<file path="config.mk">
export PLATFORM = ihp-sg13g2
export DESIGN_NAME = spi_controller
export DESIGN_NICKNAME = d
export VERILOG_FILES = /design/src/rtl/spi_pkg.sv /design/src/rtl/spi_tick_gen.sv /design/src/rtl/spi_controller.sv
export SDC_FILE = /design/constraint.sdc
export NUM_CORES = 1
export LEC_CHECK = 0
export BUFFER_PORTS_ARGS = -buffer_cell sg13g2_buf_2
export CAP_MARGIN = 20
export CORE_MARGIN = 20
export CORE_UTILIZATION = 33
export DETAILED_ROUTE_END_ITERATION = 7
export PLACE_DENSITY = 0.49
export SETUP_SLACK_MARGIN = 0.02
export SLEW_MARGIN = 20
export SYNTH_ARGS = -nofsm -noshare
export SYNTH_HDL_FRONTEND = slang
export SYNTH_HIERARCHICAL = 1
export SYNTH_SLANG_ARGS = --single-unit
</file>
<file path="constraint.sdc">
create_clock -name clk -period 1.53 [get_ports clk]
set_input_delay 0.0765 -clock clk [delete_from_list [all_inputs] [get_ports clk]]
set_output_delay 0.0765 -clock clk [all_outputs]
set_load 0.05 [all_outputs]
</file>
<file path="src/rtl/spi_pkg.sv">
// -----------------------------------------------------------------------------
// spi_pkg
// Definitions shared between the SPI write controller and the peripheral side:
// controller state encoding, frame geometry and the frame builder.
//   FRAME_W  : bits per SPI frame (R/W flag + address + data)
//   ADDR_W   : register address width
//   DATA_W   : register data width
//   RW_WRITE : value of the frame MSB that marks a write
// -----------------------------------------------------------------------------
package spi_pkg;

   localparam int unsigned FRAME_W  = 16;
   localparam int unsigned ADDR_W   = 7;
   localparam int unsigned DATA_W   = 8;
   localparam logic        RW_WRITE = 1'b1;

   typedef enum logic [2:0] {
      ST_IDLE  = 3'd0,
      ST_SETUP = 3'd1,
      ST_SHIFT = 3'd2,
      ST_HOLD  = 3'd3,
      ST_GAP   = 3'd4
   } spi_state_t;

   // Frame layout, MSB first on the wire: {R/W, address, data}.
   function automatic logic [FRAME_W-1:0] build_frame(
      input logic [ADDR_W-1:0] addr,
      input logic [DATA_W-1:0] data
   );
      return {RW_WRITE, addr, data};
   endfunction

endpackage

</file>
<file path="src/rtl/spi_tick_gen.sv">
// -----------------------------------------------------------------------------
// spi_tick_gen
// Half-period timer for the SPI controller. o_tick is high on the last of
// every CLK_DIV clk cycles; i_clr restarts the count so that every state
// starts a fresh, full-length half-period.
//   clk     : system clock
//   rst_n   : asynchronous active-low reset
//   i_clr   : restart the count from zero on the next edge
//   o_tick  : high during the final cycle of a half-period
// -----------------------------------------------------------------------------
module spi_tick_gen #(
   parameter int unsigned CLK_DIV = 4
) (
   input  logic clk,
   input  logic rst_n,
   input  logic i_clr,
   output logic o_tick
);

   localparam logic [7:0] LP_LAST = 8'(CLK_DIV - 1);

   logic [7:0] r_cnt;

   assign o_tick = (r_cnt == LP_LAST);

   always_ff @(posedge clk or negedge rst_n) begin
      if (!rst_n) begin
         r_cnt <= '0;
      end else if (i_clr || o_tick) begin
         r_cnt <= '0;
      end else begin
         r_cnt <= r_cnt + 8'd1;
      end
   end

endmodule

</file>
<file path="src/rtl/spi_controller.sv">
// -----------------------------------------------------------------------------
// spi_controller
// Single-write SPI master (mode 0, MSB first). Each accepted request becomes
// one 16-bit frame {1'b1, addr, data}: SETUP, 16 SCLK pulses, HOLD, then a GAP
// with nCS high before the next request can be taken.
//   clk       : system clock, all state on the rising edge
//   rst_n     : asynchronous active-low reset
//   req_valid : write request present
//   req_ready : controller idle and able to accept
//   req_addr  : 7-bit target register address (not range-checked)
//   req_data  : byte to write
//   busy      : high from accept until back in IDLE
//   done      : one-cycle pulse on the first cycle nCS is high after a frame
//   SCLK      : SPI clock, idle low
//   COPI      : serial data to the peripheral
//   nCS       : chip select, active low
// -----------------------------------------------------------------------------
module spi_controller
   import spi_pkg::*;
#(
   parameter int unsigned CLK_DIV = 4
) (
   input  logic              clk,
   input  logic              rst_n,
   input  logic              req_valid,
   output logic              req_ready,
   input  logic [ADDR_W-1:0] req_addr,
   input  logic [DATA_W-1:0] req_data,
   output logic              busy,
   output logic              done,
   output logic              SCLK,
   output logic              COPI,
   output logic              nCS
);

   spi_state_t         r_state, w_state_nxt;
   logic [FRAME_W-1:0] r_frame, w_frame_nxt;
   logic [3:0]         r_bit,   w_bit_nxt;
   logic               r_sclk,  w_sclk_nxt;
   logic               r_copi,  w_copi_nxt;
   logic               r_ncs,   w_ncs_nxt;
   logic               r_done,  w_done_nxt;
   logic               r_busy,  w_busy_nxt;
   logic               r_ready, w_ready_nxt;
   logic               w_tick;
   logic               w_clr;
   logic [3:0]         w_idx;

   // Any state change restarts the half-period timer.
   assign w_clr = (w_state_nxt != r_state);

   spi_tick_gen #(
      .CLK_DIV (CLK_DIV)
   ) u_tick_gen (
      .clk    (clk),
      .rst_n  (rst_n),
      .i_clr  (w_clr),
      .o_tick (w_tick)
   );

   // Frame index of the bit that follows bit r_bit (bit 0 of the count is
   // frame bit 15).
   assign w_idx = 4'd14 - r_bit;

   always_comb begin
      w_state_nxt = r_state;
      w_frame_nxt = r_frame;
      w_bit_nxt   = r_bit;
      w_sclk_nxt  = 1'b0;
      w_copi_nxt  = 1'b0;
      w_ncs_nxt   = 1'b1;
      w_done_nxt  = 1'b0;
      w_busy_nxt  = r_busy;
      w_ready_nxt = r_ready;
      case (r_state)
         ST_IDLE: begin
            if (req_valid && r_ready) begin
               w_state_nxt = ST_SETUP;
               w_frame_nxt = build_frame(req_addr, req_data);
               w_bit_nxt   = '0;
               w_ncs_nxt   = 1'b0;
               w_copi_nxt  = w_frame_nxt[FRAME_W-1];
               w_busy_nxt  = 1'b1;
               w_ready_nxt = 1'b0;
            end
         end
         ST_SETUP: begin
            w_ncs_nxt  = 1'b0;
            w_copi_nxt = r_frame[FRAME_W-1];
            if (w_tick) begin
               w_state_nxt = ST_SHIFT;
               w_sclk_nxt  = 1'b1;
            end
         end
         ST_SHIFT: begin
            // r_sclk doubles as the phase flag: high phase vs low phase.
            w_ncs_nxt  = 1'b0;
            w_sclk_nxt = r_sclk;
            w_copi_nxt = r_copi;
            if (w_tick) begin
               if (r_sclk) begin
                  w_sclk_nxt = 1'b0;
                  if (r_bit == 4'd15) begin
                     // Last high phase done; COPI stays on bit 0 into HOLD.
                     w_state_nxt = ST_HOLD;
                  end else begin
                     w_copi_nxt = r_frame[w_idx];
                     w_bit_nxt  = r_bit + 4'd1;
                  end
               end else begin
                  w_sclk_nxt = 1'b1;
               end
            end
         end
         ST_HOLD: begin
            w_ncs_nxt  = 1'b0;
            w_copi_nxt = r_copi;
            if (w_tick) begin
               w_state_nxt = ST_GAP;
               w_ncs_nxt   = 1'b1;
               w_copi_nxt  = 1'b0;
               w_done_nxt  = 1'b1;
            end
         end
         ST_GAP: begin
            if (w_tick) begin
               w_state_nxt = ST_IDLE;
               w_busy_nxt  = 1'b0;
               w_ready_nxt = 1'b1;
            end
         end
         default: begin
            w_state_nxt = ST_IDLE;
            w_busy_nxt  = 1'b0;
            w_ready_nxt = 1'b1;
         end
      endcase
   end

   always_ff @(posedge clk or negedge rst_n) begin
      if (!rst_n) begin
         r_state <= ST_IDLE;
         r_frame <= '0;
         r_bit   <= '0;
         r_sclk  <= 1'b0;
         r_copi  <= 1'b0;
         r_ncs   <= 1'b1;
         r_done  <= 1'b0;
         r_busy  <= 1'b0;
         r_ready <= 1'b1;
      end else begin
         r_state <= w_state_nxt;
         r_frame <= w_frame_nxt;
         r_bit   <= w_bit_nxt;
         r_sclk  <= w_sclk_nxt;
         r_copi  <= w_copi_nxt;
         r_ncs   <= w_ncs_nxt;
         r_done  <= w_done_nxt;
         r_busy  <= w_busy_nxt;
         r_ready <= w_ready_nxt;
      end
   end

   assign req_ready = r_ready;
   assign busy      = r_busy;
   assign done      = r_done;
   assign SCLK      = r_sclk;
   assign COPI      = r_copi;
   assign nCS       = r_ncs;

endmodule

</file>
=== After elaboration in Yosys (flattened, before gate mapping) ===
Cells that the tools add are included.

* Add/subtract/negate cells: 3
* $lt $le $gt $ge: 1
* Equal/unequal tests: 13
* Muxes and demuxes: 34
* Bitwise logic cells: 1
* Reductions and logical operators: 10

{| class="wikitable"
|+ Operators with widths
! kind !! count
|-
| $mux W3 || 7
|-
| $mux W4 || 4
|-
| $pmux W3 S5 || 1
|-
| $mux W1 || 14
|-
| $pmux W1 S3 || 3
|-
| $add A8 B1 Y8 const B || 1
|-
| $eq A8 B2 Y1 const B || 1
|-
| $mux W8 || 1
|-
| $pmux W4 S2 || 1
|-
| $eq A3 B2 Y1 const B || 2
|-
| $ne A2 B1 Y1 const B || 3
|-
| $ne A2 B2 Y1 const B || 3
|-
| $lt A4 B5 Y1 const B || 1
|-
| $reduce_and A5 Y1 || 1
|-
| $add A4 B1 Y4 const B || 1
|-
| $bmux W1 S4 || 1
|-
| $eq A4 B4 Y1 const B || 1
|-
| $pmux W1 S4 || 1
|-
| $reduce_and A4 Y1 || 1
|-
| $sub A4 B4 Y4 const A || 1
|-
| $eq A3 B1 Y1 const B || 1
|-
| $eq A3 B3 Y1 const B || 1
|-
| $logic_not A3 Y1 || 1
|-
| $ne A3 B3 Y1 || 1
|-
| other kinds (9) || 9
|}

* Register bits: 37
* Input bits: 18
* Output and inout port bits: 6
* Word-level logic and storage cells: 72

=== Logic depth before layout (Yosys ltp) ===
Gate-level depths: netlist (run 1).

* Depth after elaboration: 8
* Depth in mapped cells: 8
* Mapped depth without buffers: 8

=== Cells and area by module ===
The synthesis (run 1) kept the hierarchy.

{| class="wikitable"
|+ By module, submodules not included
! module !! instances !! cells an instance !! area each (um2) !! sequential area each (um2)
|-
| spi_controller || 1 || 143 || 2754.1 || 1420.7
|-
| spi_tick_gen || 1 || 37 || 711.2 || 391.9
|}

=== Worst setup path before layout (run 1) ===
OpenSTA, ideal clock, no wires.

* Path kind: flip-flop to flip-flop
* Start point: register u_tick_gen.r_cnt[5]
* End point: register u_tick_gen.r_cnt[2]
* Setup time: 131 ps
* Arrival: 1312 ps
* Data required time: 1399 ps
* Path slack: 87 ps
* Stages on the path, launching flop included: 9
* Buffers on the path: 0
* Period minus slack after synthesis: 1443 ps
* Cell sequence: dfrbpq_1 > nor4_2 > and4_1 > nand2_1 > or4_1 > nand3b_1 > a21oi_1 > a21oi_1 > nor3_1

* Longest elaborated chain between the ends: 6
* Elaborated cells between the ends (all ways): 9
* Those cells by class: eq/ne: 2; mux: 6; reduce/logical: 1

{| class="wikitable"
|+ Ends and longest elaborated chain
! what !! RTL line !! text
|-
| start: declaration || spi_tick_gen.sv:22 || <nowiki>logic [7:0] r_cnt;</nowiki>
|-
| start signal: assignment || spi_tick_gen.sv:32 || <nowiki>r_cnt <= r_cnt + 8'd1;</nowiki>
|-
| $eq A8 B2 Y1 (*) || spi_tick_gen.sv:24 || <nowiki>assign o_tick = (r_cnt == LP_LAST);</nowiki>
|-
| named net w_tick || spi_controller.sv:45 || <nowiki>logic w_tick;</nowiki>
|-
| $mux W3 (on tied branches) || - ||
|-
| $pmux W3 S5 (*) || spi_controller.sv:75 || <nowiki>case (r_state)</nowiki>
|-
| $ne A3 B3 Y1 (*) || spi_controller.sv:50 || <nowiki>assign w_clr = (w_state_nxt != r_state);</nowiki>
|-
| named net w_clr || spi_controller.sv:46 || <nowiki>logic w_clr;</nowiki>
|-
| $logic_or A1 B1 Y1 (*) || spi_tick_gen.sv:29 || <nowiki>end else if (i_clr || o_tick) begin</nowiki>
|-
| $mux W8 (*) || spi_tick_gen.sv:29 ||
|}

The timed path passes the listed nets; every way through them passes the cells marked *.
A chain may end at the register's enable or synchronous reset.

=== Final worst setup path (run 1) ===
* Start point: register u_tick_gen.r_cnt[2]
* End point: register u_tick_gen.r_cnt[7]

The elaborated chain is that of the path after synthesis.

==> reports/qor.yml, run 1 <==
run_status:
  status: "completed"
synthesis:
  synth-seq-area-share: 0.5231
  ys_ff_latch: 37
  avgSynthCellArea_sq_um: 19.25
  synth_top_flop_cell: "dfrbpq_1"
  synth_area_leaders: "dfrbpq_1, mux2_1, a21oi_1"
  synth_top_area_cell: "dfrbpq_1"
  synth_cell_types: 37
  synth_fp_nets: 198
  syn_inst: 180
  synth_warnings: 4
  synth_top_area_frac: 0.5231
  syn-cell-area_sq_mm: 0.003466
critical_path:
  startpoint_type: "flop"
  rrSetupSlack_ns: 0.13
  cp.arrival_ns: 1.49
  critPathKind: "flop to flop"
  r2r_end: "u_tick_gen/r_cnt[7]"
  cpMostUsedCell: "a21oi_1"
  worstPathMaxFanout: 8
  endpoint_kind: "flop"
  crit_buf_inv: 1
  critical_path_required_ns: 1.63
  slowest_delay_ns: 0.24
  crit_chain: "nor4_2 -> and4_2 -> nand2_1 -> or4_1 -> nand3b_1 -> a21oi_1 -> a21oi_1 -> buf_4 -> a221oi_1"
  cp_slowest_cell: "and4_2"
  cp_top_family: "simple AND/OR/NAND/NOR gates"
  r2r-start: "u_tick_gen/r_cnt[2]"
  r2r_cells: 9
clock_network:
  cts_root_buffer: "buf_4"
  h-tree-depth: 3
  clock_sinks: 37
  cts_hold_buf: 0
  worstSkewPairLatency_ns: 0.23
  cts_tree: "done"
  cts_buffers: 9
  clockBufferDepth: 2
  clkTransAtPathRegs_ns: 0.04
final_layout:
  fin_nets: 244
  fill_cells: 646
  drive_gt1_frac: 0.1938
  layout_common_cells: "dfrbpq_1, buf_2, buf_1"
  n_antenna_cell: 0
  mostFrequentLayoutCell: "dfrbpq_1"
  area_growth_pct: 10.10
die:
  initial_utilization: 0.3449
  num_rows: 26
  die_x_um: 142.5
  die_h_um: 142.5
  pin_count: 24
  tap_cells: 0
  dieArea_sq_mm: 0.02030
  core-area_sq_mm: 0.01005
hold_path:
  worstHoldEndpoint: "r_frame[8]"
  hold_start: "req_addr[0]"
  whs_path_depth: 2
  worstHoldPathType: "primary input to flop"
global_route:
  antenna_found_initial: 0
  track_usage: 0.04177
  grt_pass1_wl_um: 9079
  grt_max_degree: 9
  grt_pass1_vias: 1438
  overflow: 0
sta:
  fin_crit_ns: 1.397
  finalClockSkew_ns: 0.003295
  finalWorstSetupSlack_ns: 0.1333
  fmax_mhz: 716.0
  drv_fanout: 0
  tns_ns: 0
  slew-limit-headroom: 0.8608
  setup-violations-final: 0
  rsz0062_at_grt: "false"
  tightest_slew_ns: 0.3491
  report.final.slew_viol_count: 0
  hold_viol: 0
  fin_crit_sh: 0.9129
drt:
  wl_per_cell_um: 25.63
  vias_per_cell: 6.207
  vias: 1409
  totalWireLength_um: 5819
  initialDrtViolationCount: 77
  first_pass_iters: 4
  ant_nets: 0
  drc_errors: 0
placement:
  post-place-ws_ns: 0.05728
  dp.final_hpwl_um: 4415
  gp_congestion: 0.5024
  port_buffers: 23
power_and_ir_drop:
  peakVddDrop_v: 0.003788
  p_leak_uw: 0.4032
  p_per_area_mw_per_mm2: 856.0
job:
  cap_violations: 0
-- synthesized netlist by cell type (3+ instances only) --
library cell	number
nand2b_1	7
a221oi_1	3
nor2_1	10
nor2b_1	5
a21oi_1	16
inv_1	9
o21ai_1	14
xor2_1	3
dfrbpq_1	37
mux2_1	18
nor3_1	5
a22oi_1	3
nand3b_1	3
nand2_1	11
nand4_1	4
-- area by class of cell --
type / count / area [sq um] / share of cell area
Clock inverter: 3 / 16.33 / 0.004280
Clock buffer: 9 / 130.6 / 0.03424
Timing Repair Buffer: 43 / 361.1 / 0.09463
Inverter: 9 / 48.99 / 0.01284
Sequential cell: 37 / 1813 / 0.4750
Multi-Input combinational cell: 126 / 1446 / 0.3790
-- logic make-up (layout without fill, tap and decap cells) --
group	Yosys count	in the layout	synth area share
XOR/XNOR	5	5	0.02094
buffers and inverters	17	64	0.06231
multiplexers	19	19	0.1052
AND/OR/NAND/NOR	62	62	0.1723
AO/OA/AOI/OAI	40	40	0.1162
flip-flops	37	37	0.5231
-- repair_timing --
action | 4_1_cts | 5_1_grt
setup buffers | 0 | 5
endpoints found under the setup margin | 0 | 8
resized for setup | 0 | 3
-- sequential cells by signal, indices dropped and copies added (netlist names) --
| name | flops |
|---|---|
| r_frame | 16 |
| u_tick_gen/r_cnt | 8 |
| r_bit | 4 |
| r_state | 3 |
| COPI | 1 |
| SCLK | 1 |
| busy | 1 |
| done | 1 |
| nCS | 1 |
| req_ready | 1 |
-- through the flow --
stage / cell area, sq um / std cells / hold WS [ns] / util / power (uW)
finish: 3816 / 227 / 0.03598 / 0.3797 / 3266
global route: 3816 / 227 / 0.01501 / 0.3797 / 3441
floorplan: 3466 / 180 / 0.1735 / - / 2651
detailed placement: 3618 / 210 / 0.2658 / 0.3601 / 2818
global placement: 3618 / 210 / 0.2662 / 0.3601 / 2797
CTS: 3765 / 222 / 0.02381 / 0.3747 / 3258
-- routing by layer --
layer / global-route usage / share of wire / vias up / routed length, um
Metal1: - / - / 757 / -
Metal2: 0.1000 / 0.50 / 629 / 2937
Metal3: 0.07037 / 0.48 / 23 / 2775
Metal4: 0 / 0.018 / 0 / 105
Metal5: 0 / 0 / - / 0
-- power breakdown --
group,internal (uW),switching (uW),total (uW)
clock,221,216,438
combinational,419,384,802
sequential,1810,217,2030
-- worst max path at each step --
stage | startpoint | to | slack (ns) | depth (start not counted)
floorplan | u_tick_gen/r_cnt[5] | u_tick_gen/r_cnt[2] | 0.09 | 8
global placement | u_tick_gen/r_cnt[5] | u_tick_gen/r_cnt[6] | 0.12 | 9
detailed placement | u_tick_gen/r_cnt[5] | u_tick_gen/r_cnt[6] | 0.06 | 9
CTS | u_tick_gen/r_cnt[5] | u_tick_gen/r_cnt[6] | 0.05 | 9
global route | u_tick_gen/r_cnt[2] | u_tick_gen/r_cnt[7] | 0.03 | 9
finish | u_tick_gen/r_cnt[2] | u_tick_gen/r_cnt[7] | 0.13 | 9
No activity file was read; power rests on OpenSTA's default activity.
==> inputs of run 2 (changes only) <==
--- a/config.mk
+++ b/config.mk
@@ -8,9 +8,9 @@
 export BUFFER_PORTS_ARGS = -buffer_cell sg13g2_buf_2
 export CAP_MARGIN = 20
 export CORE_MARGIN = 20
-export CORE_UTILIZATION = 33
+export CORE_UTILIZATION = 30
 export DETAILED_ROUTE_END_ITERATION = 7
-export PLACE_DENSITY = 0.49
+export PLACE_DENSITY = 0.59
 export SETUP_SLACK_MARGIN = 0.02
 export SLEW_MARGIN = 20
 export SYNTH_ARGS = -nofsm -noshare
==> reports/qor.yml, run 2 (synthesized netlist as in run 1, its figures left out) <==
run_status:
  status: "completed"
die:
  die_h_um: 147.5  # +3.5%
  num_rows: 27  # +3.8%
  dieArea_sq_mm: 0.02175  # +7.1%
  core-area_sq_mm: 0.01092  # +8.7%
  tap_cells: 0  # unchanged
  pin_count: 24  # unchanged
  initial_utilization: 0.3172  # -0.02767
  die_x_um: 147.5  # +3.5%
final_layout:
  top_regs: "r_frame x16, u_tick_gen/r_cnt x8, r_bit x4"
  fill_cells: 731  # +13%
  multi_input_area_sq_mm: 0.001446  # unchanged
  fin_nets: 243  # -0.41%
  post-route-util: 0.3489  # -0.03080
  layout_common_cells: "dfrbpq_1, buf_2, mux2_1"
  largest_reg_flops: 16  # unchanged
  drive_gt1_frac: 0.2035  # +0.009707
  top_register: "r_frame"
  n_antenna_cell: 0  # unchanged
  seq_area_sq_mm: 0.001813  # unchanged
  area_growth_pct: 10.00  # about the same
  mostFrequentLayoutCell: "dfrbpq_1"
critical_path:
  endpoint_kind: "flop"
  crit_cells: 9  # unchanged
  critPathKind: "flop to flop"
  crit_buf_inv: 2  # +1
  slowest_delay_ns: 0.22  # -0.02 ns
  crit_chain: "nor4_2 -> and4_1 -> buf_2 -> nand2b_1 -> o21ai_1 -> nor2b_2 -> a21oi_2 -> buf_4 -> a221oi_1"
  critical_path_required_ns: 1.61  # -0.02 ns
  worstPathMaxFanout: 8  # unchanged
  cp_slowest_cell: "dfrbpq_1"
  r2r_cells: 9  # unchanged
  startpoint_type: "flop"
  cp_top_family: "simple AND/OR/NAND/NOR gates"
  cp.arrival_ns: 1.53  # +0.04 ns
drt:
  totalWireLength_um: 5659  # -2.7%
  ant_nets: 0  # unchanged
  initialDrtViolationCount: 47  # -39%
  drc_errors: 0  # unchanged
  first_pass_iters: 4  # unchanged
  vias_per_cell: 6.181  # -0.41%
  wl_per_cell_um: 25.04  # -2.3%
  vias: 1397  # -0.85%
clock_network:
  clkTransAtPathRegs_ns: 0.04  # about the same
  cts_tree: "done"
  worstSkewPairLatency_ns: 0.23  # about the same
  cts_root_buffer: "buf_4"
  cts_buffers: 9  # unchanged
  clock_sinks: 37  # unchanged
  h-tree-depth: 3  # unchanged
  clockBufferDepth: 2  # unchanged
hold_path:
  whs_path_depth: 2  # unchanged
  worstHoldPathType: "primary input to flop"
sta:
  tightest_slew_ns: 0.3746  # +0.02547 ns
  drv_fanout: 0  # unchanged
  finalClockSkew_ns: 0.005037  # +0.001742 ns
  tns_ns: 0  # unchanged
  fin_crit_sh: 0.9435  # +0.03063
  hold_viol: 0  # unchanged
  fmax_mhz: 692.7  # -3.2%
  hold_ws_ns: 0.03300  # -0.002978 ns
  setup-violations-final: 0  # unchanged
  report.final.slew_viol_count: 0  # unchanged
  slew-limit-headroom: 0.8506  # -0.01016
  fin_crit_ns: 1.444  # +0.04686 ns
global_route:
  track_usage: 0.03731  # -0.004462
  antenna_found_initial: 0  # unchanged
  overflow: 0  # unchanged
  grt_pass1_wl_um: 8820  # -2.9%
  grt_pass1_vias: 1466  # +1.9%
  grt_max_degree: 9  # unchanged
placement:
  gp_congestion: 0.4910  # -2.3%
  dp.final_hpwl_um: 4180  # -5.3%
  port_buffers: 23  # unchanged
power_and_ir_drop:
  p_per_area_mw_per_mm2: 857.3  # +0.15%
  p_leak_uw: 0.4543  # +13%
  peakVddDrop_v: 0.009864  # +160%
job:
  cap_violations: 0  # unchanged
==> run 2: cell count changes in the layout (fill, tap and decap cells not counted), sizes merged <==
cell and change:
buf -1
==> run 2: what timing repair did <==
item | 4_1_cts | 5_1_grt
hold buffers | 0 | 0
pin swaps | 0 | 1
resized for setup | 1 | 2
setup buffers | 0 | 4
endpoints found under the hold margin | 0 | 0
setup endpoints to repair | 6 | 9
==> run 2: report_power, final <==
| group | switching (uW) | internal (uW) |
|---|---|---|
| clock | 228 | 221 |
| combinational | 407 | 419 |
| sequential | 184 | 1810 |
==> run 2: area by class of cell <==
class	instances	share of cell area
Clock buffer	9	0.03427
Clock inverter	3	0.004284
Multi-Input combinational cell	126	0.3793
Sequential cell	37	0.4755
Inverter	9	0.01285
Timing Repair Buffer	42	0.09377
==> run 2: metal layers <==
layer   global-route usage  routed length [um]
Metal4                   0                 106
Metal3             0.06113                2674
Metal2             0.09165                2878
Metal5                   0                   0
==> run 2: worst register-to-register path, stage by stage, from the launching register on <==
cell and delay (ns):
dfrbpq_1 0.22, nor4_2 0.20, and4_1 0.21, buf_2 0.13, nand2b_1 0.10, o21ai_1 0.08, nor2b_2 0.08, a21oi_2 0.08
buf_4 0.11, a221oi_1 0.10
==> run 2: path summary, 6_finish.rpt <==
kind	startpoint	slack, ns	endpoint
worst max-delay path	u_tick_gen/r_cnt[2]	0.09	u_tick_gen/r_cnt[6]
worst min-delay path	req_addr[3]	0.03	r_frame[11]
worst max register to register	u_tick_gen/r_cnt[2]	0.09	u_tick_gen/r_cnt[6]
worst min register to register	r_frame[15]	0.30	r_frame[15]
max in group asynchronous	rst_n	1.04	done
min in group asynchronous	rst_n	0.06	r_frame[0]
==> run 2: stage by stage <==
| step | power [uW] | setup WS, ns | instance area [sq um] | instances |
|---|---|---|---|---|
| floorplan | 2651 | 0.08712 | 3466 | 180 |
| global placement | 2791 | 0.03762 | 3618 | 210 |
| detailed placement | 2801 | -0.02718 | 3618 | 210 |
| CTS | 3264 | 0.02680 | 3770 | 222 |
| global route | 3445 | -0.001842 | 3812 | 226 |
| finish | 3268 | 0.08646 | 3812 | 226 |
==> inputs of run 3 (changes only) <==
--- a/config.mk
+++ b/config.mk
@@ -5,6 +5,7 @@
 export SDC_FILE = /design/constraint.sdc
 export NUM_CORES = 1
 export LEC_CHECK = 0
+export ABC_AREA = 1
 export BUFFER_PORTS_ARGS = -buffer_cell sg13g2_buf_2
 export CAP_MARGIN = 20
 export CORE_MARGIN = 20
==> reports/qor.yml, run 3 <==
sta:
  slew-limit-headroom: 0.9029  # +0.05232
  fmax_mhz: 742.4  # +7.2%
  rsz0062_at_grt: "false"
  fin_crit_sh: 0.8804  # -0.06310
  drv_fanout: 0  # unchanged
  tightest_slew_ns: 0.2434  # -0.1312 ns
  fin_crit_ns: 1.347  # -0.09654 ns
  finalClockSkew_ns: 0.004399  # -0.0006379 ns
  setup-violations-final: 0  # unchanged
  report.final.slew_viol_count: 0  # unchanged
  hold_viol: 0  # unchanged
  tns_ns: 0  # unchanged
synthesis:
  synth_fp_nets: 214  # +8.1%
  yosysMostFrequentCell: "dfrbpq_1"
  synth_top_area_cell: "dfrbpq_1"
  synth_area_leaders: "dfrbpq_1, mux2_1, nand2_1"
  avgSynthCellArea_sq_um: 16.81  # -13%
  synth_top_flop_cell: "dfrbpq_1"
  yosys-top-cells-count: "dfrbpq_1, nand2_1, nor2_1"
  syn_inst: 196  # +8.9%
  ys_ff_latch: 37  # unchanged
  synth_top_area_frac: 0.5501  # +0.02706
  syn-cell-area_sq_mm: 0.003295  # -4.9%
  synth_warnings: 4  # unchanged
  synth_cell_types: 26  # -30%
  synth-seq-area-share: 0.5501  # +0.02706
placement:
  dp.cells: 226  # +7.6%
  dp.final_hpwl_um: 3925  # -6.1%
  gp_congestion: 0.5035  # +2.5%
  port_buffers: 23  # unchanged
  placed_area_sq_mm: 0.003536  # -2.3%
global_route:
  grt_pass1_wl_um: 8071  # -8.5%
  overflow: 0  # unchanged
  track_usage: 0.03520  # -0.002109
  grt_max_degree: 9  # unchanged
  grt_pass1_vias: 1421  # -3.1%
  antenna_found_initial: 0  # unchanged
final_layout:
  fin_cells: 238  # +5.3%
  area_growth_pct: 11.95
  mostFrequentLayoutCell: "dfrbpq_1"
  top_regs: "r_frame x16, u_tick_gen/r_cnt x8, r_bit x4"
  drive_gt1_frac: 0.2017  # -0.001859
  top_register: "r_frame"
  final_area_sq_mm: 0.003689  # -3.2%
  multi_input_area_sq_mm: 0.001277  # -12%
  fin_nets: 255  # +4.9%
  layout_common_cells: "dfrbpq_1, nand2_1, buf_2"
  seq_area_sq_mm: 0.001813  # unchanged
  n_antenna_cell: 0  # unchanged
  largest_reg_flops: 16  # unchanged
  fill_cells: 704  # -3.7%
die:
  tap_cells: 0  # unchanged
  dieArea_sq_mm: 0.02097  # -3.6%
  die_h_um: 144.8  # -1.8%
  initial_utilization: 0.3085  # -0.008694
  pin_count: 24  # unchanged
  num_rows: 27  # unchanged
  core-area_sq_mm: 0.01068  # -2.2%
  die_x_um: 144.8  # -1.8%
power_and_ir_drop:
  p_leak_uw: 0.4497  # -1.0%
  peakVddDrop_v: 0.005662  # -43%
  p_per_area_mw_per_mm2: 469.3  # -45%
drt:
  wl_per_cell_um: 20.78  # -17%
  vias: 1343  # -3.9%
  totalWireLength_um: 4946  # -13%
  first_pass_iters: 4  # unchanged
  initialDrtViolationCount: 36  # -23%
  vias_per_cell: 5.643  # -8.7%
  drc_errors: 0  # unchanged
  ant_nets: 0  # unchanged
critical_path:
  critPathKind: "flop to flop"
  endpoint_kind: "flop"
  worstPathMaxFanout: 5  # -3
  cp.arrival_ns: 1.44  # -0.09 ns
  startpoint_type: "flop"
  critical_path_required_ns: 1.62  # about the same
job:
  cap_violations: 0  # unchanged
clock_network:
  cts_hold_buf: 0  # unchanged
  clock_sinks: 37  # unchanged
  cts_tree: "done"
  cts_buffers: 9  # unchanged
  h-tree-depth: 3  # unchanged
  worstSkewPairLatency_ns: 0.23  # about the same
  clkTransAtPathRegs_ns: 0.04  # about the same
  cts_root_buffer: "buf_4"
  clockBufferDepth: 2  # unchanged
hold_path:
  worstHoldPathType: "primary input to flop"
run_status:
  status: "completed"
## run 3: path summary, 6_finish.rpt
kind                                     start             endpoint  slack (ns)  cells after the start
min                                req_data[0]           r_frame[0]        0.04                      2
min reg2reg                u_tick_gen/r_cnt[0]  u_tick_gen/r_cnt[0]        0.29                      1
max in group asynchronous                rst_n           r_frame[8]        1.01                      3
max                        u_tick_gen/r_cnt[0]  u_tick_gen/r_cnt[2]        0.18                     12
min in group asynchronous                rst_n                 SCLK        0.09                      1
max reg2reg                u_tick_gen/r_cnt[0]  u_tick_gen/r_cnt[2]        0.18                     12
## run 3: layer usage
metal / track usage / routed length, um / up-vias
Metal1: - / - / 751
Metal2: 0.08540 / 2563 / 582
Metal3: 0.05844 / 2356 / 10
Metal4: 0 / 26 / 0
Metal5: 0 / 0 / -
## run 3: logic make-up (layout without fill, tap and decap cells)
| group | count (synthesis) | after routing | share of synthesized area |
|---|---|---|---|
| XOR/XNOR | 1 | 1 | 0.004405 |
| AO/OA/AOI/OAI | 18 | 18 | 0.05506 |
| AND/OR/NAND/NOR | 97 | 97 | 0.2445 |
| buffers and inverters | 28 | 70 | 0.06333 |
| flip-flops | 37 | 37 | 0.5501 |
| multiplexers | 15 | 15 | 0.08260 |
## run 3: repair_timing
action | 4_1_cts | 5_1_grt
gates resized for setup | 0 | 2
setup buffers | 0 | 0
setup endpoints to repair | 0 | 5
## run 3: through the flow
step | total power [uW] | hold WS [ns] | util | setup slack, ns
floorplan | 1288 | 0.1735 | - | 0.1905
global placement | 1316 | 0.2693 | 0.3311 | 0.2455
detailed placement | 1317 | 0.2695 | 0.3311 | 0.1115
CTS | 1743 | 0.02896 | 0.3449 | 0.1129
global route | 1782 | 0.009763 | 0.3454 | 0.04800
finish | 1731 | 0.03868 | 0.3454 | 0.1830
## run 3: layout make-up
| cell class | instances | area share |
|---|---|---|
| Inverter | 25 | 0.04575 |
| Sequential cell | 37 | 0.4914 |
| Clock inverter | 3 | 0.004427 |
| Timing Repair Buffer | 33 | 0.07673 |
| Multi-Input combinational cell | 131 | 0.3463 |
| Clock buffer | 9 | 0.03542 |
## run 3: worst max-delay path, stage by stage, from the launching register on
cell,delay [ns]
dfrbpq_1,0.21
nand2_1,0.06
inv_1,0.06
nand3_1,0.07
nor2_1,0.10
nor2_1,0.06
inv_1,0.06
nand3_1,0.10
o21ai_1,0.11
nand2_1,0.11
nor2_2,0.11
inv_2,0.08
nor3_1,0.09
## run 3: report_power, final
group          total (uW)  switching (uW)  internal, uW
combinational        29.3            15.7          13.5
clock                 429             208           221
sequential           1270               0          1270
